`src/rtl/if_id_stage.sv`:
```
// IF/ID pipeline register with load-use hazard detection, external hold and leap squash.
// Instruction bit 0 is the MSB; rs1/rs2 are taken from the registered decode-side word.
module if_id_stage #(
  parameter logic [0:31] NOP_INSTR = 32'h54000000,
  parameter int          CNT_W     = 16
) (
  input  logic             clk,
  input  logic             reset,
  input  logic [0:31]      if_pcplus4,
  input  logic [0:31]      if_instruction,
  input  logic             leap,
  input  logic             ext_stall,
  input  logic             ex_mem_read,
  input  logic [0:4]       ex_rd,
  output logic [0:31]      id_pcplus4,
  output logic [0:31]      id_instruction,
  output logic             id_valid,
  output logic             pc_write_enable,
  output logic             id_ex_bubble,
  output logic [CNT_W-1:0] stall_count
);

  typedef enum logic [1:0] {RUN, LU_STALL, EXT_HOLD} state_t;

  state_t             state_q, state_d;
  logic [0:31]        pc_q, pc_d;
  logic [0:31]        instr_q, instr_d;
  logic               valid_q, valid_d;
  logic [CNT_W-1:0]   cnt_q, cnt_d;
  logic [0:4]         rs1, rs2;
  logic               hazard;

  function automatic logic [CNT_W-1:0] sat_inc(input logic [CNT_W-1:0] v);
    return (&v) ? v : v + 1'b1;
  endfunction

  assign rs1 = instr_q[6:10];
  assign rs2 = instr_q[11:15];

  // Hazard is only evaluated in RUN so a stalled load is never bubbled twice.
  assign hazard = (state_q == RUN) && valid_q && ex_mem_read && (ex_rd != 5'd0) &&
                  ((ex_rd == rs1) || (ex_rd == rs2));

  assign pc_write_enable = !(hazard || ext_stall) || leap;
  assign id_ex_bubble    = hazard && !leap;

  always_comb begin
    state_d = state_q;
    case (state_q)
      RUN: begin
        if (hazard && !leap)         state_d = LU_STALL;
        else if (ext_stall && !leap) state_d = EXT_HOLD;
      end
      LU_STALL: state_d = ext_stall ? EXT_HOLD : RUN;
      EXT_HOLD: state_d = ext_stall ? EXT_HOLD : RUN;
      default:  state_d = RUN;
    endcase
  end

  // Flush beats any stall; the leap target PC+4 is captured the same edge.
  always_comb begin
    pc_d    = pc_q;
    instr_d = instr_q;
    valid_d = valid_q;
    cnt_d   = pc_write_enable ? cnt_q : sat_inc(cnt_q);
    if (leap) begin
      pc_d    = if_pcplus4;
      instr_d = NOP_INSTR;
      valid_d = 1'b0;
    end else if (!(hazard || ext_stall)) begin
      pc_d    = if_pcplus4;
      instr_d = if_instruction;
      valid_d = 1'b1;
    end
  end

  always_ff @(posedge clk) begin
    if (reset) begin
      state_q <= RUN;
      pc_q    <= '0;
      instr_q <= NOP_INSTR;
      valid_q <= 1'b0;
      cnt_q   <= '0;
    end else begin
      state_q <= state_d;
      pc_q    <= pc_d;
      instr_q <= instr_d;
      valid_q <= valid_d;
      cnt_q   <= cnt_d;
    end
  end

  assign id_pcplus4     = pc_q;
  assign id_instruction = instr_q;
  assign id_valid       = valid_q;
  assign stall_count    = cnt_q;

endmodule

```
`config.mk`:
```
export PLATFORM = ihp-sg13g2
export DESIGN_NAME = if_id_stage
export DESIGN_NICKNAME = d
export VERILOG_FILES = /design/src/rtl/if_id_stage.sv
export SDC_FILE = /design/constraint.sdc
export NUM_CORES = 1
export LEC_CHECK = 0
export ABC_CLOCK_PERIOD_IN_PS = 4200
export BUFFER_PORTS_ARGS = -buffer_cell sg13g2_buf_4
export CORE_UTILIZATION = 55
export DETAILED_ROUTE_END_ITERATION = 10
export GPL_TIMING_DRIVEN = 0
export PLACE_DENSITY_LB_ADDON = 0.3
export SLEW_MARGIN = 20
export SYNTH_ARGS = -nofsm -noshare
export SYNTH_HDL_FRONTEND = slang
export SYNTH_SLANG_ARGS = --single-unit
```
`constraint.sdc`:
```
create_clock -name clk -period 4.2 [get_ports clk]
set_clock_uncertainty 0.1 [all_clocks]
set_input_delay 1.26 -clock clk [delete_from_list [all_inputs] [get_ports clk]]
set_output_delay 1.26 -clock clk [all_outputs]
set_load 0.05 [all_outputs]
```
# ---- Yosys cells after proc, flatten, opt, wreduce, memory -nomap -nowiden
# Cells that the tools add are included.
dict set report totals {
  input_bits 74
  memories 0
  ram_bits 0
  rom_bits 0
  regBits 83
  latchBits 0
  output_inout_bits 83
}
dict set report op_classes {
  n_reduce_logical 17
  magnitude_cmp 0
  n_eq_ne 6
  multipliers 0
  addsub 1
  n_div 0
  n_mux 6
  shifts 0
  bitwise 2
}
# operator n
set ops {}
lappend ops {{2-to-1 mux 32 bit} 2}
lappend ops {{adder 16 x 1 -> 16 bit (second input constant)} 1}
lappend ops {{AND reduction 16 bit} 1}
lappend ops {{== test 5 bit} 2}
lappend ops {{logical AND 1 bit} 6}
lappend ops {{2-to-1 mux 2 bit} 3}
lappend ops {{nonzero test 5 bit} 1}
lappend ops {{one-hot mux 2 bit (2 select lines)} 1}
lappend ops {{OR reduction 2 bit} 2}
lappend ops {{logical OR 1 bit} 3}
lappend ops {{inequality test 3 x 2 -> 1 bit (second input constant)} 1}
lappend ops {{== test 2 x 1 -> 1 bit (second input constant)} 1}
lappend ops {{== test 2 bit (second input constant)} 1}
lappend ops {{zero test 1 bit} 2}
lappend ops {{zero test 2 bit} 1}
lappend ops {{inequality test 2 bit (second input constant)} 1}
lappend ops {{inverter 1 bit} 2}
lappend ops {{AND reduction 2 bit} 1}

# ---- Logic depth before layout (Yosys ltp)
# Gate-level depths: netlist of the first run.
dict set report logic_depth {
  depth_word 10
  depth_mapped 9
  mapped_depth_nobuf 6
}

# ---- Worst setup path before layout of the first run
# Ideal clock, no wire load.
dict set report synth_timing {
  path_type {input-to-output}
  start {in ex_rd[4] (netlist bit)}
  end {out id_ex_bubble}
  setup_slack_ps 682
  t_arrival_ps 2158
  t_required_ps 2840
  path_stages 4
  path_cell_list {xor2_1 -> nor3_1 -> a22oi_1 -> nor3_1}
}
dict set report synth_via {
  elab_chain_len 4
  elab_cells_between_ends 7
  cone_classes {eq/ne (2); reduce/logical (5)}
}
# element line
set synth_rtl {}
lappend synth_rtl {{start: declaration} 14} ;# input logic [0:4] ex_rd,
lappend synth_rtl {{== test 5 bit / nonzero test 5 bit (equally long branches)} {42, 41}}
lappend synth_rtl {{logical OR 1 bit / logical AND 1 bit (equally long branches)} {42, 41}}
lappend synth_rtl {{logical AND 1 bit (*)} 41} ;# assign hazard = (state_q == RUN) && valid_q && ex_mem_read && (ex_rd != 5'd0) &&
lappend synth_rtl {{logical AND 1 bit (*)} 45} ;# assign id_ex_bubble = hazard && !leap;
lappend synth_rtl {{end: declaration} 19} ;# output logic id_ex_bubble,
# Mark *: on every way between the ends. The rest lies on a longest branch, timed or not.

# ---- Worst setup path in the final report of the first run
dict set report layout_timing {
  start {in ex_rd[4] (netlist bit)}
  end {out pc_write_enable}
}
dict set report layout_via {
  elab_chain_len 6
  elab_cells_between_ends 9
  cone_classes {eq/ne (2); reduce/logical (7)}
}
# element line
set layout_rtl {}
lappend layout_rtl {{== test 5 bit / nonzero test 5 bit (equally long branches)} {42, 41}}
lappend layout_rtl {{logical OR 1 bit / logical AND 1 bit (equally long branches)} {42, 41}}
lappend layout_rtl {{logical AND 1 bit (*)} 41}
lappend layout_rtl {{logical OR 1 bit (*)} 44} ;# assign pc_write_enable = !(hazard || ext_stall) || leap;
lappend layout_rtl {{zero test 1 bit (*)} n/a}
lappend layout_rtl {{logical OR 1 bit (*)} 44}
lappend layout_rtl {{end: declaration} 18} ;# output logic pc_write_enable,
# Marked as above.

==> flow_summary_export.csv, run 1 <==
group,metric,value,unit
clock_network,cts_tree,"done",
synth,synth_ff_type,"dfrbpq_1",
setup_path,end_kind,"output port",
clock_network,clockRootBuffer,"buf_4",
run_status,status,"finished, violations left",
floorplanning,initial_core_util,57.4,%
flow_run,drv_cap,0,
run_status,violations,"max-fanout violations",
sta,setup_tns,0,ns
synth,synth_top_area_share,56.8,%
routing,vias,3854,
floorplanning,coreArea,12500,sq um
clock_network,htree_num_levels,4,
setup_path,cp_top_family,"buffers and inverters",
power_and_ir_drop,peakVddDrop,2540,uV
clock_network,clockBufferDepth,2,
clock_network,numCtsBuffers,17,
power_and_ir_drop,total_power,1.83,mW
floorplanning,rows,29,
placement,gp_congestion,0.544,
setup_path,path_buf_inv,8,
synth,syn_area_per_cell,16.8,sq um
clock_network,cts_hold_buf,0,
clock_network,clock_latency,0.33,ns
setup_path,start_kind,"input pin",
setup_path,slowest_delay,0.17,ns
routing,dr.pass1.iters,4,
sta,finalHoldViolCount,0,
synth,synth_common_cells,"dfrbpq_1 (83), nand2_1 (66), nand3_1 (40)",
setup_path,crit_chain,"buf_4 > xor2_1 > nor3_1 > a22oi_1 > o21ai_1 > buf_2 > buf_8 > buf_1 > buf_2 > buf_2 > inv_1 > buf_4",
synth,yosysWarnings,1,
floorplanning,io_pins,157,
grt,grt_pass1_vias,3951,
grt,antenna_found_initial,0,
synth,syn-cell-area,7150,sq um
synth,yosysSeqAreaShare,56.8,%
sta,fin_ws,0.115,ns
placement,hpwl,14000,microns
floorplanning,die_x,149,microns
finish,antenna_cells,0,
synth,yosys.area.top_type,"dfrbpq_1",
power_and_ir_drop,power_density,171,nW/um^2
floorplanning,dieArea,22200,sq um
finish,drive_above_1_share,26.6,%
power_and_ir_drop,leakagePower,205,nW
grt,grt_first_pass_wirelength,26800,microns
sta,drv_slew,0,
routing,routed_wl,17500,microns
routing,ant_nets,0,
sta,period_share,97.3,%
setup_path,cpMostUsedCell,"buf_2",
setup_path,path_class,"input pin to output port",
placement,pre_cts_ws,0.0922,ns
sta,rsz0062_at_grt,"false",
placement,portBuffers,156,
sta,fanout_violations,1,
synth,ys_seq_elements,83,
routing,remaining_drc_errors,0,
synth,ys_types,26,
sta,maxSlewHeadroom,87.9,%
finish,fin_nets,784,
floorplanning,tap_cells,0,
clock_network,clock-sinks,83,
setup_path,arrival,2.72,ns
synth,ys_top_cells_by_area,"dfrbpq_1 (57%), nand2_1 (6.7%), nand3_1 (5.1%)",
synth,yosysMostFrequentCell,"dfrbpq_1",
setup_path,crit_path_max_fanout,8,
floorplanning,die_y,149,microns
synth,netlist_instances,425,
routing,viasPerCell,5.35,
grt,overflow,0,
sta,setup_viol,0,
placement,place_area,10200,sq um
sta,post-route-min-period,4.08,ns
sta,max_freq,0.245,GHz
worst_hold_path,min_path_type,"flip-flop to flip-flop",
setup_path,cpMaxStageDelayCell,"a22oi_1",
grt,grt.total_usage,10.9,%
setup_path,required,2.84,ns
clock_network,clk_pin_slew_worst_paths,0.03,ns
routing,drt_iter0_drc,215,
routing,wl_per_cell,24.3,microns
finish,area_growth,49.3,%
finish,final_area,10700,sq um
sta,tightest_slew,0.302,ns
grt,grt_max_degree,17,
## routing by layer
layer	up-vias	GRT usage, %	routed length [microns]
Metal1	1992	-	-
Metal4	0	0.228	823
Metal2	1746	29.3	9440
Metal5	-	0	0
Metal3	116	15.7	7250
## power by group
part / switching, mW / internal, mW
Sequential: 0.0116 / 1.10
Clock: 0.213 / 0.296
Combinational: 0.118 / 0.0893
## metrics by stage
step           utilization (%)  hold slack (ns)  cells
3_3_place_gp              80.3            0.178    663
3_5_place_dp              81.9            0.183    691
6_report                  85.7            0.188    721
2_1_floorplan                -            0.248    507
5_1_grt                   85.7            0.211    721
4_1_cts                   85.6            0.192    721
## cells in the final DEF (no fill, tap or decap), types with 3 or more instances in the layout
master and n:
buf_4 158, dfrbpq_1 83, a21o_1 9, buf_2 11, a21oi_2 4, buf_8 17, nor2_1 16, and2_1 6
o21ai_1 35, inv_1 27, xor2_1 10, nand2b_1 34, tiehi 83, nor4_1 3, nor3_1 9, nand3_1 40
buf_1 45, nand2_1 66, nor2b_1 10, a21oi_1 39, nand4_1 7, mux2_1 5
## layout make-up
type,count,area [sq um]
inverters,14,76.2
clock buffers,17,392
fillers,438,1790
repair buffers,184,2470
plain buffers,30,259
tie cells,83,602
multi-input cells,297,2750
flip-flops and latches,83,4070
clock inverters,13,70.8
## worst min-delay path, cell delays in order (launching register included)
cell and delay (ns):
dfrbpq_1 0.18, nand3_1 0.04, o21ai_1 0.04
## cells by family after synthesis
logic type | synth area share [%]
AO/OA/AOI/OAI | 11.9
XOR/XNOR | 2.03
buffers and inverters | 4.69
flip-flops | 56.8
multiplexers | 1.27
other | 0.101
AND/OR/NAND/NOR | 23.1
## path summary, 6_finish.rpt
check,to,slack [ns],depth (start not counted),from
setup reg to reg,id_pcplus4[18],2.31,11,id_instruction[10]
hold reg to reg,id_instruction[16],0.19,2,id_instruction[16]
setup / recovery,pc_write_enable,0.12,12,ex_rd[4]
hold / removal,id_instruction[16],0.19,2,id_instruction[16]
## flip-flops by register name (all words and copies together) (netlist names)
register        cells
stall_count        16
id_pcplus4         32
id_valid            1
state_q             2
id_instruction     32
## timing repair
item,in CTS,in global routing
setup buffers,0,0
setup endpoints to repair,0,1
gates resized for setup,0,1
Note: power is estimated with default switching activity, not from simulation.
==> run 2, diff against run 1 <==
==> constraint.sdc (replaced) <==
create_clock -name clk -period 4.2 [get_ports clk]
set_clock_uncertainty 0.1 [all_clocks]
set_input_delay 0.42 -clock clk [delete_from_list [all_inputs] [get_ports clk]]
set_output_delay 0.42 -clock clk [all_outputs]
set_load 0.05 [all_outputs]
==> run 2 against run 1 <==
Compared with the run above: cell count did not move; largest cell class unchanged; wire length decreased by 0.16%; sequential power about the same; clock power about the same; global-route usage unchanged; combinational power barely moved; the flow still finishes with violations (max-fanout violations); worst setup slack better by 1.6 ns; die area did not move; maximum frequency grew 61%; highest routed layer unchanged; critical path depth is 1 lower; sequential share of layout area barely moved.
==> flow_summary_export.csv, run 2 (same netlist as run 1, synthesis figures left out) <==
group,metric,value,unit
finish,final_common_cell,"buf_4",
floorplanning,tap_cells,0,
clock_network,clockBufferDepth,2,
finish,final_core_util,85.6,%
power_and_ir_drop,power_density,171,nW/um^2
placement,gp_congestion,0.544,
finish,layout_common_cells,"buf_4 (158), dfrbpq_1 (83), tiehi (83), nand2_1 (66), buf_1 (46)",
clock_network,clockRootBuffer,"buf_4",
setup_path,cpMaxStageDelayCell,"dfrbpq_1",
routing,vias,3850,
clock_network,clock-sinks,83,
finish,final_area,10700,sq um
grt,grt_first_pass_wirelength,26800,microns
clock_network,cts_resized,0,
setup_path,ff2ff_path_depth,11,
finish,area_growth,49.3,%
clock_network,clock_latency,0.33,ns
clock_network,cts_hold_buf,0,
power_and_ir_drop,p_comb_share,11.3,%
finish,antenna_cells,0,
worst_hold_path,whs_path_depth,3,
setup_path,arrival,2.01,ns
sta,drv_slew,0,
routing,viasPerCell,5.34,
clock_network,postCtsSetupBuffers,0,
placement,hpwl,14000,microns
power_and_ir_drop,swShare,18.7,%
placement,portBuffers,156,
finish,fin_nets,784,
setup_path,crit_path_max_fanout,8,
floorplanning,die_x,149,microns
clock_network,cts_tree,"done",
setup_path,start_kind,"flip-flop",
power_and_ir_drop,peakVddDrop,2530,uV
grt,antenna_found_initial,0,
finish,drive_above_1_share,26.5,%
sta,setup_tns,0,ns
sta,tightest_slew,0.293,ns
sta,setup_viol,0,
setup_path,slowest_delay,0.20,ns
grt,grt_max_degree,17,
placement,place_area,10200,sq um
sta,holdWs,0.154,ns
sta,rsz0062_at_grt,"false",
routing,remaining_drc_errors,0,
setup_path,required,3.68,ns
floorplanning,rows,29,
run_status,status,"finished, violations left",
sta,post-route-min-period,2.53,ns
clock_network,htree_num_levels,4,
run_status,violations,"max-fanout violations",
floorplanning,dieArea,22200,sq um
floorplanning,initial_core_util,57.4,%
grt,grt_pass1_vias,3951,
sta,finalHoldViolCount,0,
finish,n_fill_cell,439,
power_and_ir_drop,power_frac_seq,60.8,%
power_and_ir_drop,p_switching,0.341,mW
floorplanning,die_y,149,microns
routing,drt_iter0_drc,215,
setup_path,path_class,"flip-flop to output port",
worst_hold_path,min_path_type,"input pin to flip-flop",
sta,period_share,60.3,%
routing,ant_nets,0,
power_and_ir_drop,leakagePower,205,nW
routing,dr.pass1.iters,4,
power_and_ir_drop,intPower,1.48,mW
flow_run,drv_cap,0,
power_and_ir_drop,clkPwrFrac,27.8,%
grt,overflow,0,
clock_network,clk_pin_slew_worst_paths,0.03,ns
routing,routed_wl,17500,microns
setup_path,crit_chain,"xor2_1 > nor3_1 > a22oi_1 > o21ai_1 > buf_2 > buf_8 > buf_1 > buf_2 > buf_1 > inv_1 > buf_4",
sta,fanout_violations,1,
grt,grt.total_usage,10.9,%
routing,wl_per_cell,24.3,microns
sta,maxSlewHeadroom,88.3,%
clock_network,numCtsBuffers,17,
sta,max_freq,0.395,GHz
setup_path,end_kind,"output port",
floorplanning,io_pins,157,
floorplanning,coreArea,12500,sq um
==> run 2: area by class of cell <==
type / count / area, sq um / share of cell area, %
Buffer: 30 / 259 / 2.43
Clock buffer: 17 / 392 / 3.67
Clock inverter: 13 / 70.8 / 0.663
Inverter: 14 / 76.2 / 0.714
Multi-Input combinational cell: 297 / 2750 / 25.7
Sequential cell: 83 / 4070 / 38.1
Tie cell: 83 / 602 / 5.64
Timing Repair Buffer: 184 / 2470 / 23.1
==> run 2: power groups by stage <==
stage	Sequential (mW)	Clock (mW)	Combinational, mW
after detailed placement	1.12	0	0.204
after global routing	1.11	0.550	0.221
final	1.11	0.508	0.207
after CTS	1.11	0.517	0.206
after floorplan	1.17	0	0.0597
after global placement	1.12	0	0.193
==> run 2: worst paths after layout <==
check | slack (ns) | endpoint | startpoint
worst max-delay path | 1.67 | pc_write_enable | id_instruction[10]
worst min-delay path | 0.15 | id_instruction[23] | if_instruction[23]
worst max register to register | 2.28 | id_pcplus4[3] | id_instruction[10]
worst min register to register | 0.19 | id_instruction[16] | id_instruction[16]
==> run 2: worst max-delay path, delay by kind of cell (launching register included) <==
family,cells,cell delay (ns)
flip-flops,1,0.20
AO/OA/AOI/OAI,2,0.31
XOR/XNOR,1,0.11
AND/OR/NAND/NOR,1,0.13
buffers and inverters,7,0.93
==> run 2: metal layers <==
layer   routed length [microns]  up-vias  GRT usage (%)  share of wire, %
Metal5                        0        -              0                 0
Metal1                        -     1992              -                 -
Metal2                     9330     1729           29.3                53
Metal4                      906        0          0.228               5.2
Metal3                     7250      129           15.7                41
==> run 2: metrics by stage <==
step	power [mW]	cells	setup WS, ns
floorplan	1.23	507	2.36
global placement	1.31	663	2.14
detailed placement	1.33	691	1.77
CTS	1.83	721	1.63
global route	1.88	721	1.50
finish	1.83	721	1.67
==> run 3, diff against run 2 <==
ABC_CLOCK_PERIOD_IN_PS = 2180   (was 4200)
CORE_UTILIZATION = 46   (was 55)
clock period = 2.18 ns   (was 4.2 ns; I/O delays follow)
==> run 3 against run 2 <==
Compared with the run above: the run still ends with max-fanout violations unresolved; worst hold slack got worse by 0.12 ns; sequential power rose by 93%; largest cell class unchanged; count of clock-buffer cells in the layout did not move; first-iteration DRC count rose by 26%; worst setup slack got worse by 1.5 ns; non-clock buffer count rose by 66; cell count rose by 9.2%; critical endpoint unchanged; clock power rose by 94%; critical path type unchanged; critical path depth did not move.
==> flow_summary_export.csv, run 3 (same netlist as run 1, synthesis figures left out) <==
group,metric,value,unit
power_and_ir_drop,intPower,2.92,mW
routing,wl_per_cell,25.1,microns
power_and_ir_drop,clkPwrFrac,27.3,%
placement,gp_congestion,0.578,
routing,dr.pass1.iters,4,
floorplanning,tap_cells,0,
clock_network,htree_num_levels,4,
sta,setup_tns,0,ns
clock_network,clock-sinks,83,
finish,layout_common_cells,"buf_4 (159), dfrbpq_1 (83), tiehi (83), nand2_1 (66), dlygate4sd3_1 (63)",
worst_hold_path,worstHoldStart,"if_instruction[3]",
grt,grt_first_pass_wirelength,30500,microns
setup_path,path_buf_inv,7,
routing,vias,4078,
floorplanning,initial_core_util,47.6,%
sta,finalHoldViolCount,0,
sta,post-route-min-period,1.98,ns
power_and_ir_drop,peakVddDrop,6670,uV
placement,portBuffers,156,
routing,ant_nets,0,
grt,antenna_found_initial,0,
placement,placed_cells,691,
grt,grt_max_degree,17,
sta,setup_viol,0,
power_and_ir_drop,swShare,19.0,%
placement,pre_cts_ws,0.173,ns
setup_path,crit_path_max_fanout,8,
setup_path,start_kind,"flip-flop",
sta,fanout_violations,1,
power_and_ir_drop,power_density,307,nW/um^2
setup_path,cp_top_family,"buffers and inverters",
clock_network,clock_latency,0.33,ns
routing,routed_wl,19700,microns
finish,drive_above_1_share,24.5,%
power_and_ir_drop,power_frac_seq,59.3,%
sta,tightest_slew,0.336,ns
finish,final_common_cell,"buf_4",
routing,drt_iter0_drc,270,
floorplanning,rows,32,
run_status,violations,"max-fanout violations",
sta,period_share,91.0,%
finish,antenna_cells,0,
routing,viasPerCell,5.18,
sta,rsz0062_at_grt,"false",
power_and_ir_drop,p_comb_share,13.3,%
finish,instances_no_fill,787,
setup_path,arrival,1.67,ns
power_and_ir_drop,p_switching,0.685,mW
finish,area_growth,64.1,%
floorplanning,die_y,160,microns
setup_path,required,1.86,ns
sta,maxSlewHeadroom,86.6,%
clock_network,numCtsBuffers,17,
setup_path,critPathLaunch,"id_instruction[6]",
floorplanning,dieArea,25500,sq um
setup_path,slowest_delay,0.21,ns
flow_run,drv_cap,0,
finish,fin_nets,850,
floorplanning,io_pins,157,
clock_network,clk_pin_slew_worst_paths,0.04,ns
setup_path,cpMaxStageDelayCell,"dfrbpq_1",
clock_network,cts_tree,"done",
worst_hold_path,min_path_type,"input pin to flip-flop",
setup_path,crit_chain,"xor2_1 > nor3_1 > a22oi_1 > o21ai_1 > buf_2 > buf_8 > buf_2 > buf_2 > buf_4 > inv_1 > buf_4",
setup_path,rr_startpoint,"id_instruction[6]",
sta,drv_slew,0,
run_status,status,"finished, violations left",
grt,overflow,0,
floorplanning,coreArea,15000,sq um
routing,remaining_drc_errors,0,
sta,max_freq,0.504,GHz
grt,grt_pass1_vias,4274,
setup_path,end_kind,"output port",
grt,grt.total_usage,10.6,%
power_and_ir_drop,leakagePower,312,nW
sta,holdWs,0.0353,ns
clock_network,clockBufferDepth,2,
clock_network,clockRootBuffer,"buf_4",
setup_path,path_class,"flip-flop to output port",
floorplanning,die_x,160,microns
placement,hpwl,14200,microns
sta,fin_ws,0.196,ns
setup_path,cpMostUsedCell,"buf_2",
-- run 3: final timing paths --
| kind | endpoint | slack, ns | cells past startpoint |
|---|---|---|---|
| hold reg to reg | id_instruction[19] | 0.19 | 2 |
| setup / recovery | pc_write_enable | 0.20 | 11 |
| hold / removal | id_instruction[3] | 0.04 | 3 |
| setup reg to reg | id_instruction[4] | 0.31 | 12 |
-- run 3: power groups by stage --
stage	registers [mW]	clock network (mW)	logic, mW
floorplan	2.25	0	0.115
global placement	2.16	0	0.374
detailed placement	2.16	0	0.394
CTS	2.14	1.00	0.468
global route	2.14	1.05	0.512
finish	2.14	0.985	0.481
-- run 3: layer usage --
layer / share of wire (%) / vias up / global-route usage (%) / wire length (microns)
Metal3: 41 / 92 / 15.3 / 8160
Metal1: - / 2126 / - / -
Metal5: 0.010 / - / 0 / 2
Metal4: 2.2 / 2 / 0.231 / 428
Metal2: 56 / 1858 / 28.4 / 11200
-- run 3: area by class of cell --
| type | count | area [sq um] |
|---|---|---|
| flip-flops and latches | 83 | 4070 |
| clock inverters | 13 | 70.8 |
| multi-input cells | 297 | 2750 |
| plain buffers | 30 | 259 |
| fillers | 618 | 3300 |
| tie cells | 83 | 602 |
| repair buffers | 250 | 3530 |
| inverters | 14 | 76.2 |
| clock buffers | 17 | 392 |
-- run 3: repair_timing --
item                                    4_1_cts  5_1_grt
hold buffers                                 63        0
setup buffers                                 1        2
endpoints found under the setup margin        1        1
resized for setup                             1        2
pin swaps                                     1        3
hold endpoints to repair                     64        0
-- run 3: worst min-delay path, delay by kind of cell --
| kind | cells | cell delay, ns |
|---|---|---|
| simple gates | 1 | 0.08 |
| compound gates | 1 | 0.07 |
| buf+inv | 1 | 0.06 |
-- run 3: through the flow --
stage / utilization [%] / total power [mW] / cell area, sq um
after CTS: 77.9 / 3.61 / 11700
after floorplan: - / 2.36 / 7750
after global routing: 78.1 / 3.71 / 11700
after detailed placement: 67.9 / 2.55 / 10200
after global placement: 66.6 / 2.53 / 10000
final: 78.1 / 3.61 / 11700
